===== src/rtl/cshm_alphabet_gen.sv =====
// Alphabet generator for the CSHM FIR: builds the odd multiples 1x..15x of a sample
// with one shared adder/subtractor over seven cycles, then publishes them atomically.
module cshm_alphabet_gen #(
    parameter int WIDTH = 16
) (
    input  logic             clk,
    input  logic             reset,
    input  logic [WIDTH-1:0] x_in,
    input  logic             in_valid,
    output logic             in_ready,
    output logic [WIDTH-1:0] x1,
    output logic [WIDTH-1:0] x3,
    output logic [WIDTH-1:0] x5,
    output logic [WIDTH-1:0] x7,
    output logic [WIDTH-1:0] x9,
    output logic [WIDTH-1:0] x11,
    output logic [WIDTH-1:0] x13,
    output logic [WIDTH-1:0] x15,
    output logic             out_valid
);

    typedef enum logic [3:0] {IDLE, S3, S5, S7, S9, S11, S13, S15, DONE} state_t;

    state_t state;

    logic signed [WIDTH-1:0] w1, w3, w5, w7, w9, w11, w13;
    logic signed [WIDTH-1:0] op_a, op_b, sum;
    logic                    op_sub;

    // Modulo-2^WIDTH add/subtract; overflow wraps by design.
    function automatic logic signed [WIDTH-1:0] addsub(
        input logic signed [WIDTH-1:0] a,
        input logic signed [WIDTH-1:0] b,
        input logic                    sub
    );
        return sub ? (a - b) : (a + b);
    endfunction

    // Operand steering for the single shared adder, selected by the current step.
    always_comb begin
        op_a   = w1;
        op_b   = '0;
        op_sub = 1'b0;
        case (state)
            S3:  op_b = w1 <<< 1;
            S5:  op_b = w1 <<< 2;
            S7:  begin op_a = w1 <<< 3; op_b = w1; op_sub = 1'b1; end
            S9:  op_b = w1 <<< 3;
            S11: begin op_a = w9; op_b = w1 <<< 1; end
            S13: begin op_a = w9; op_b = w1 <<< 2; end
            S15: begin op_a = w1 <<< 4; op_b = w1; op_sub = 1'b1; end
            default: ;
        endcase
        sum = addsub(op_a, op_b, op_sub);
    end

    always_ff @(posedge clk or posedge reset) begin
        if (reset) begin
            state     <= IDLE;
            in_ready  <= 1'b1;
            out_valid <= 1'b0;
            w1  <= '0; w3  <= '0; w5  <= '0; w7  <= '0;
            w9  <= '0; w11 <= '0; w13 <= '0;
            x1  <= '0; x3  <= '0; x5  <= '0; x7  <= '0;
            x9  <= '0; x11 <= '0; x13 <= '0; x15 <= '0;
        end else begin
            out_valid <= 1'b0;
            case (state)
                IDLE, DONE: begin
                    if (in_valid) begin
                        w1       <= x_in;
                        state    <= S3;
                        in_ready <= 1'b0;
                    end else begin
                        state    <= IDLE;
                        in_ready <= 1'b1;
                    end
                end
                S3:  begin w3  <= sum; state <= S5;  end
                S5:  begin w5  <= sum; state <= S7;  end
                S7:  begin w7  <= sum; state <= S9;  end
                S9:  begin w9  <= sum; state <= S11; end
                S11: begin w11 <= sum; state <= S13; end
                S13: begin w13 <= sum; state <= S15; end
                S15: begin
                    // Whole bank is refreshed on this one edge so consumers never see a mix.
                    x1  <= w1;  x3  <= w3;  x5  <= w5;  x7  <= w7;
                    x9  <= w9;  x11 <= w11; x13 <= w13; x15 <= sum;
                    state     <= DONE;
                    in_ready  <= 1'b1;
                    out_valid <= 1'b1;
                end
                default: begin
                    state    <= IDLE;
                    in_ready <= 1'b1;
                end
            endcase
        end
    end

endmodule


===== config.mk =====
export PLATFORM = asap7
export DESIGN_NAME = cshm_alphabet_gen
export DESIGN_NICKNAME = d
export VERILOG_FILES = /design/src/rtl/cshm_alphabet_gen.sv
export SDC_FILE = /design/constraint.sdc
export NUM_CORES = 1
export LEC_CHECK = 0
export BUFFER_PORTS_ARGS = -buffer_cell BUFx3_ASAP7_75t_R
export CAP_MARGIN = 20
export CORE_MARGIN = 1
export CORE_UTILIZATION = 64
export CORNER = TC
export DETAILED_ROUTE_END_ITERATION = 16
export PLACE_DENSITY_LB_ADDON = 0.15
export SLEW_MARGIN = 10
export SYNTH_ARGS = -nofsm -noshare
export SYNTH_HDL_FRONTEND = slang
export SYNTH_SLANG_ARGS = --single-unit

===== constraint.sdc =====
# times in ps, capacitances in fF
create_clock -name clk -period 1440 [get_ports clk]
set_clock_uncertainty 20 [all_clocks]
set_input_delay 0 -clock clk [delete_from_list [all_inputs] [get_ports clk]]
set_output_delay 0 -clock clk [all_outputs]
set_load 5 [all_outputs]

Word level (Yosys, flattened, before mapping)
Cells that the tools add are included.

operators by class
  $add $sub $neg = 2
  multiply operators = 0
  divide/modulo/power cells = 0
  order comparisons = 0
  equality and inequality tests = 8
  shifts and indexed selects = 0
  multiplexer cells = 9
  bitwise gates (word level) = 0
  reduce and logical (&&, ||, !) cells = 8

operators by type and width
  kind                  number
  $pmux W16 S4          1
  $pmux W16 S3          1
  $pmux W4 S8           1
  $add A16 B16 Y16      1
  $eq A4 B3 Y1 const B  4
  $mux W16              1
  $sub A16 B16 Y16      1
  $reduce_or A2 Y1      5
  $eq A4 B2 Y1 const B  2
  $reduce_or A6 Y1      1
  $eq A4 B1 Y1 const B  1
  $eq A4 B4 Y1 const B  1
  $logic_not A4 Y1      1
  $mux W1               4
  $pmux W1 S2           1
  $reduce_and A2 Y1     1

storage, ports and cells
  flip-flop bits (word level) = 246
  bits in latches = 0
  RAM bits = 0
  bits in read-only memories = 0
  input bits = 19
  output and inout bits = 130
  word-level logic and storage cells = 45
  memories kept = 0

Depth between registers and ports, before layout
Gate-level depths: netlist of the first run.

  word-level depth = 5
  gate-level depth with buffers = 20
  depth with buffers taken out = 16

Worst setup path after synthesis of the first run
Ideal clock, no wire load.

  path kind = flip-flop to flip-flop
  start point = reg, netlist name out_valid
  end point = reg x15[14]
  library setup time = 21.6 ps
  arrival time = 618.9 ps
  data required time = 1,398.4 ps
  path slack = 779.5 ps
  cell stages (with the launch flop) = 19
  path buffers = 3
  period minus slack after synthesis = 660.5 ps
  cells stage by stage = DFFASRHQNx1 > INVx1 > OR3x1 > BUFx2 > BUFx2 > BUFx2 > OA22x2 > FAx1 > INVx1 > FAx1 > INVx1 > FAx1 > OA33x2 > AO221x1 > AO32x1 > OR5x1 > AO21x2 > AOI21x1 > AO221x1

RTL lines
  element               line  RTL
  to (signal assigned)  88    x9 <= w9; x11 <= w11; x13 <= w13; x15 <= sum;
  to (decl)             18    output logic [WIDTH-1:0] x15,

Worst setup path after layout of the first run
  start point = reg state[0]
  end point = reg x15[2]

on the way
  longest elaborated chain between the ends = 5
  elaborated cells on any way between the ends = 17
  those cells by class = add/sub (2); eq/ne (7); mux (4); reduce/logical (4)

RTL lines
  element                                                      line  RTL
  from (decl)                                                  24    state_t state;
  from (signal assigned)                                       59    state <= IDLE;
  from (signal assigned)                                       72    state <= S3;
  from (signal assigned)                                       75    state <= IDLE;
  $eq A4 B3 Y1, or another cell as far along                   44    case (state)
  $reduce_or A2 Y1 (no line)                                   n/a
  $pmux W16 S4 / $pmux W16 S3 (equally long branches)          44
  $add A16 B16 Y16 / $sub A16 B16 Y16 (equally long branches)  36    return sub ? (a - b) : (a + b);
  $mux W16                                                     36

Several ways; a longest one is shown, not always the timed one.
A chain may end at the register's enable or synchronous reset.

==> results of run 1 <==
final cells by class:
| cell class | instances | area share, % |
|---|---|---|
| clock buffers | 45 | 2.991 |
| tie cells | 245 | 4.450 |
| well taps | 130 | 1.574 |
| flip-flops and latches | 245 | 38.57 |
| clock inverters | 4 | 0.1211 |
| inverters | 160 | 2.961 |
| multi-input cells | 900 | 39.13 |
| repair buffers | 292 | 10.20 |
per-layer routing:
| metal | wire (µm) | share of wire, % |
|---|---|---|
| M2 | 1428 | 30 |
| M3 | 2441 | 52 |
| M4 | 688 | 15 |
| M5 | 169 | 3.6 |
| M6 | 0 | 0 |
| M7 | 0 | 0 |
tightest hold or removal path: cells and delay by family:
| kind | cells | cell delay [ps] |
|---|---|---|
| buffers and inverters | 9 | 158 |
worst paths after layout:
path / from / slack (ps) / endpoint
max reg2reg: state[0]$_DFF_PP0_ / 606 / x15[2]$_DFFE_PP0P_
min: reset / 5 / x13[7]$_DFFE_PP0P_
max in group asynchronous: reset / 1224 / in_ready$_DFFE_PP1N_
min in group clk: x_in[14] / 6 / w1[14]$_DFFE_PP0P_
max: state[0]$_DFF_PP0_ / 606 / x15[2]$_DFFE_PP0P_
min reg2reg: x15[0]$_DFFE_PP0P_ / 39 / x15[0]$_DFFE_PP0P_
timing repair:
item / CTS / global route
hold endpoints to repair: 106 / 0
endpoints found under the setup margin: 0 / 0
hold buffers: 126 / 0
cells by family after synthesis:
| logic type | synth area share (%) |
|---|---|
| adders and majority gates | 1.078 |
| AOI/OAI and AO/OA | 22.33 |
| xor gates and xnor gates | 2.062 |
| buffers and inverters | 7.775 |
| DFF | 45.77 |
| and+or+nand+nor | 20.96 |
| other | 0.02156 |
cell usage in the layout (no fill, tap or decap), types with 4 or more instances in the layout:
| master | count |
|---|---|
| AND2x2_ASAP7_75t_R | 48 |
| AOI211x1_ASAP7_75t_R | 15 |
| OA31x2_ASAP7_75t_R | 4 |
| OR4x1_ASAP7_75t_R | 33 |
| OR3x1_ASAP7_75t_R | 41 |
| NOR3x1_ASAP7_75t_R | 4 |
| AOI221x1_ASAP7_75t_R | 7 |
| AOI22x1_ASAP7_75t_R | 7 |
| BUFx2_ASAP7_75t_R | 130 |
| OAI22x1_ASAP7_75t_R | 10 |
| BUFx10_ASAP7_75t_R | 5 |
| AO22x1_ASAP7_75t_R | 7 |
| XOR2x2_ASAP7_75t_R | 6 |
| BUFx8_ASAP7_75t_R | 36 |
| AO32x1_ASAP7_75t_R | 7 |
| OA22x2_ASAP7_75t_R | 5 |
| XNOR2x2_ASAP7_75t_R | 19 |
| AND3x1_ASAP7_75t_R | 51 |
| NOR2x1_ASAP7_75t_R | 52 |
| DFFASRHQNx1_ASAP7_75t_R | 245 |
| INVx1_ASAP7_75t_R | 156 |
| TIEHIx1_ASAP7_75t_R | 245 |
| OR5x1_ASAP7_75t_R | 5 |
| MAJx2_ASAP7_75t_R | 12 |
| AO221x1_ASAP7_75t_R | 17 |
| OA211x2_ASAP7_75t_R | 11 |
| OAI21x1_ASAP7_75t_R | 10 |
| OA21x2_ASAP7_75t_R | 189 |
| OR2x2_ASAP7_75t_R | 5 |
| AND5x1_ASAP7_75t_R | 5 |
| AO21x1_ASAP7_75t_R | 65 |
| AOI21x1_ASAP7_75t_R | 32 |
| BUFx3_ASAP7_75t_R | 161 |
| NAND2x1_ASAP7_75t_R | 184 |
| INVx3_ASAP7_75t_R | 5 |
| AND4x1_ASAP7_75t_R | 27 |
metrics by stage:
step | utilization (%) | setup WS, ps | hold WS [ps]
after floorplan | - | 490.2 | -9.327
after global placement | 71.48 | 684.4 | 5.760
after detailed placement | 71.48 | 672.5 | 5.849
after CTS | 76.86 | 669.6 | 0.3465
after global routing | 77.23 | 620.6 | 1.822
final | 77.23 | 605.9 | 5.386
==> results_dict.tcl, run 1 <==
set metrics [dict create \
    post_drt_wl_per_cell_um 2.339 \
    h-tree-depth 1 \
    post-synth-top-area-cell "DFFASRHQNx1_ASAP7_75t_R" \
    netlist_area_um2 202.9 \
    crit_required_ps 1503 \
    grt_max_degree 158 \
    worstPathBufferInverterCount 5 \
    synthFlopType "DFFASRHQNx1_ASAP7_75t_R" \
    fmax_mhz 1199 \
    run_status "complete, no violations" \
    sequential_cell_area_um2 92.87 \
    ys_ff_latch 245 \
    dp_hpwl_um 3077 \
    final_nets 1895 \
    ctsRootBufferMaster "BUFx4_ASAP7_75t_R" \
    place.detailed.instances 1839 \
    cts_post_setup_buffers_inserted 0 \
    path_cells "BUFx3 -> INVx2 -> AND3x1 -> NAND2x1 -> INVx4 -> BUFx10 -> BUFx24 -> NAND2x1 -> OA21x2" \
    worstHoldPathType "in -> async" \
    globalplace.congestion 0.5866 \
    detail_route.iter0.violations 539 \
    buffer_ports.inserted 148 \
    worst_setup_path_start_kind "flip-flop" \
    insertion_delay_ps 102 \
    rsz_0062_raised_after_global_routing "no" \
    async_reset_ff_share_pct 100.0 \
    r2r.worst_path.cells 9 \
    placedInstanceArea_um2 222.9 \
    totalWireLength_um 4728 \
    critical_path_slowest_stage_cell "NAND2x1_ASAP7_75t_R" \
    synth.yosys.seq_area_share_pct 45.77 \
    per_cell_via_count_in_the_routed_design 7.662 \
    report.final.hold_viol_count 0 \
    tightestPinTransition_ps 281.7 \
    syn2layout_area_growth_pct 18.67 \
    post_synth_inst_count 1409 \
    num_io_pins 149 \
    cts_num_sinks 245 \
    fin_tns_setup_ps 0 \
    count_leader_synth "DFFASRHQNx1_ASAP7_75t_R" \
    global_route_usage_over_all_layers_pct 14.25 \
    grt_pass1_vias 13740 \
    worst_ep_arrival_time_ps 897 \
    initial_core_utilization_pct 65.08 \
    final_clock_period_utilization_by_the_worst_path_pct 57.92 \
    layoutNonFillerInstCount 2021 \
    max_slew_margin_pct 11.98 \
    cts_bufs_inserted 29 \
    critPathKind "reg -> reg" \
    synth.lib_cells_used.distinct 50 \
    floorplan.die.width_um 19.81 \
    m3_use_gr_pct 30.59 \
    drc 0 \
    gate_family_responsible_for_the_most_delay_along_the_worst_path "buffers and inverters" \
    yosys-top-cells-count "245 x DFFASRHQNx1_ASAP7_75t_R, 189 x OA21x2_ASAP7_75t_R, 184 x NAND2x1_ASAP7_75t_R" \
    yosysTopAreaCellShare_pct 45.77 \
    crit_cells 9 \
    floorplan.die_area_um2 392.2 \
    crit_path_capture_type "flip-flop" \
    final_area_um2 240.8 \
    grt_use_m2_pct 32.06 \
    global_route.overflow_total 0 \
    detail_route.first_pass.iterations 4 \
    syn_avg_cell_area_um2 0.1440 \
    multi_input_area_um2 94.22 \
    vias 15490 \
    yosys_warnings 1 \
    grt.busiest_layer "M2" \
    cts_tree "done" \
    synth.top_cells.by_area "DFFASRHQNx1_ASAP7_75t_R 46%, OA21x2_ASAP7_75t_R 9.5%, NAND2x1_ASAP7_75t_R 7.9%, INVx1_ASAP7_75t_R 3.4%, BUFx2_ASAP7_75t_R 3.1%" \
    fp.coreArea_um2 311.8 \
    timing.critical_path.mode_cell "NAND2x1_ASAP7_75t_R" \
    period_needed_ps 834.1 \
    die_y_um 19.81 \
    max_cap_violations 0 \
    antenna-diode-count 0 \
    slew_viols_final 0 \
    first_pass_grt_wire_length_um 7180 \
    finalSetupViolCount 0 \
    drt.antenna.violating_nets 0 \
    clk_path_buf_depth 3 \
    grtUsagem4_pct 3.837 \
    crit_fanout 101 \
    fill_cell_count 1602 \
    clkSlewWorstSetupHoldPaths_ps 17 \
    drive_above_1_share_pct 34.85 \
    placement_rows 65 \
    critPathMaxStageDelay_ps 130 \
]
Power of run 1 is not shown: default switching activity piles up to over one toggle a cycle in this logic, so the estimate is an artifact.
==> inputs of run 2 (changes only) <==
Settings changed: CORE_UTILIZATION 64 to 60.
Clock period 1440 ps to 810 ps, I/O delays scaled along.
==> run 2 against run 1 <==
  * Critical path depth increased by 7
  * Final area about the same
  * First-iteration DRC count decreased by 5.6%
  * Register-to-register slack got worse by 540 ps
  * Cell count increased by 0.69%
  * Global-route usage decreased by 0.44 points
  * Non-clock buffer count increased by 8
  * Hold slack got worse by 1.1 ps
  * Worst setup slack got worse by 540 ps
  * Critical endpoint is now x15[14]$_DFFE_PP0P_
  * Sequential share of layout area about the same
  * Core utilization decreased by 4.7 points
  * Sequential cell count unchanged
==> results_dict.tcl, run 2 (synthesized netlist as in run 1, its figures left out) <==
set metrics [dict create \
    fmax_mhz 1339 \
    grt_pass1_vias 13810 \
    clk_path_buf_depth 3 \
    final_nets 1903 \
    worst_setup_path_start_kind "flip-flop" \
    clkSlewWorstSetupHoldPaths_ps 17 \
    place.detailed.instances 1856 \
    globalplace.congestion 0.6181 \
    final_clock_period_utilization_by_the_worst_path_pct 92.18 \
    die_y_um 20.39 \
    drc 0 \
    reg2reg_to "x15[14]$_DFFE_PP0P_" \
    syn2layout_area_growth_pct 18.78 \
    r2r.worst_path.cells 16 \
    initial_core_utilization_pct 61.09 \
    worst_ep_arrival_time_ps 806 \
    dp_hpwl_um 3182 \
    most-common-layout-cells "245 x DFFASRHQNx1_ASAP7_75t_R, 245 x TIEHIx1_ASAP7_75t_R, 189 x OA21x2_ASAP7_75t_R" \
    per_cell_via_count_in_the_routed_design 7.621 \
    finalSetupViolCount 0 \
    global_route.overflow_total 0 \
    insertion_delay_ps 101 \
    antenna-diode-count 0 \
    global_route_usage_over_all_layers_pct 13.81 \
    crit_path_capture_type "flip-flop" \
    fp.coreArea_um2 332.1 \
    fin_tns_setup_ps 0 \
    drt.antenna.violating_nets 0 \
    num_io_pins 149 \
    vias 15510 \
    post_drt_wl_per_cell_um 2.376 \
    drive_above_1_share_pct 35.19 \
    buffer_ports.inserted 148 \
    cts_tree "done" \
    report.final.hold_viol_count 0 \
    slew_viols_final 0 \
    totalWireLength_um 4836 \
    tightestPinTransition_ps 277.5 \
    critPathKind "reg -> reg" \
    first_pass_grt_wire_length_um 7358 \
    floorplan.die.width_um 20.39 \
    rsz_0062_raised_after_global_routing "no" \
    detail_route.first_pass.iterations 5 \
    run_status "complete, no violations" \
    path_cells "INVx1 -> NOR3x1 -> OR3x1 -> OAI21x1 -> FAx1 -> INVx1 -> FAx1 -> INVx1 -> FAx1 -> OA33x2 -> AO221x1 -> AO32x1 -> OR5x1 -> AO21x2 -> AOI21x1 -> AO221x1" \
    ctsRootBufferMaster "BUFx4_ASAP7_75t_R" \
    max_cap_violations 0 \
    cts_num_sinks 245 \
    grt_max_degree 142 \
    reg2reg_setup_slack_ps 63 \
    detail_route.iter0.violations 509 \
    critPathMaxStageDelay_ps 96 \
    h-tree-depth 1 \
    rr_startpoint "out_valid$_DFF_PP0_" \
    crit_required_ps 870 \
    cts_bufs_inserted 29 \
    layoutNonFillerInstCount 2035 \
    worstHoldPathType "in -> async" \
    floorplan.die_area_um2 415.7 \
    crit_fanout 16 \
    fill_cell_count 1680 \
    placement_rows 67 \
    max_slew_margin_pct 13.28 \
    period_needed_ps 746.7 \
    finish.utilization_pct 72.56 \
    critical_path_slowest_stage_cell "DFFASRHQNx1_ASAP7_75t_R" \
]
-- run 2: final cells by class --
type / instances / area (µm²) / share of cell area (%)
Clock buffer: 48 / 7.261 / 3.013
Clock inverter: 3 / 0.2187 / 0.09074
Inverter: 160 / 7.188 / 2.982
Multi-Input combinational cell: 900 / 94.22 / 39.09
Sequential cell: 245 / 92.87 / 38.54
Tap cell: 134 / 3.907 / 1.621
Tie cell: 245 / 10.72 / 4.446
Timing Repair Buffer: 300 / 24.63 / 10.22
-- run 2: metrics by stage --
step           worst slack (ps)  hold slack, ps  instance area (µm²)
2_1_floorplan             149.5          -9.327                213.6
3_3_place_gp              98.89           5.757                224.0
3_5_place_dp              86.06           5.877                224.1
4_1_cts                   78.00           6.529                240.8
5_1_grt                   47.14           5.224                241.0
6_report                  63.33           4.284                241.0
-- run 2: how the worst max path moves through the flow --
stage | from | to | cells past startpoint
floorplan | out_valid$_DFF_PP0_ | x15[14]$_DFFE_PP0P_ | 18
global placement | out_valid$_DFF_PP0_ | x15[14]$_DFFE_PP0P_ | 16
detailed placement | out_valid$_DFF_PP0_ | x15[14]$_DFFE_PP0P_ | 16
CTS | state[1]$_DFF_PP0_ | w5[15]$_DFFE_PP0P_ | 12
global route | out_valid$_DFF_PP0_ | x15[14]$_DFFE_PP0P_ | 16
finish | out_valid$_DFF_PP0_ | x15[14]$_DFFE_PP0P_ | 16
-- run 2: worst max-delay path, delay by kind of cell (launching register included) --
| family | cells | cell delay [ps] |
|---|---|---|
| simple gates | 3 | 163 |
| buf+inv | 3 | 124 |
| flops | 1 | 96 |
| fa+ha+maj | 3 | 75 |
| compound gates | 7 | 238 |
-- run 2: layer usage --
layer / track usage [%] / wire (µm)
M2: 31.70 / 1520
M3: 29.42 / 2476
M4: 3.360 / 653
M5: 3.081 / 185
M6: 0 / 0
M7: 0 / 0
-- run 2: timing repair --
| action | CTS | global route |
|---|---|---|
| hold endpoints to repair | 159 | 0 |
| setup endpoints to repair | 0 | 0 |
| setup buffers | 0 | 0 |
| hold buffers | 126 | 0 |
Power of run 2 is left out for the same reason.
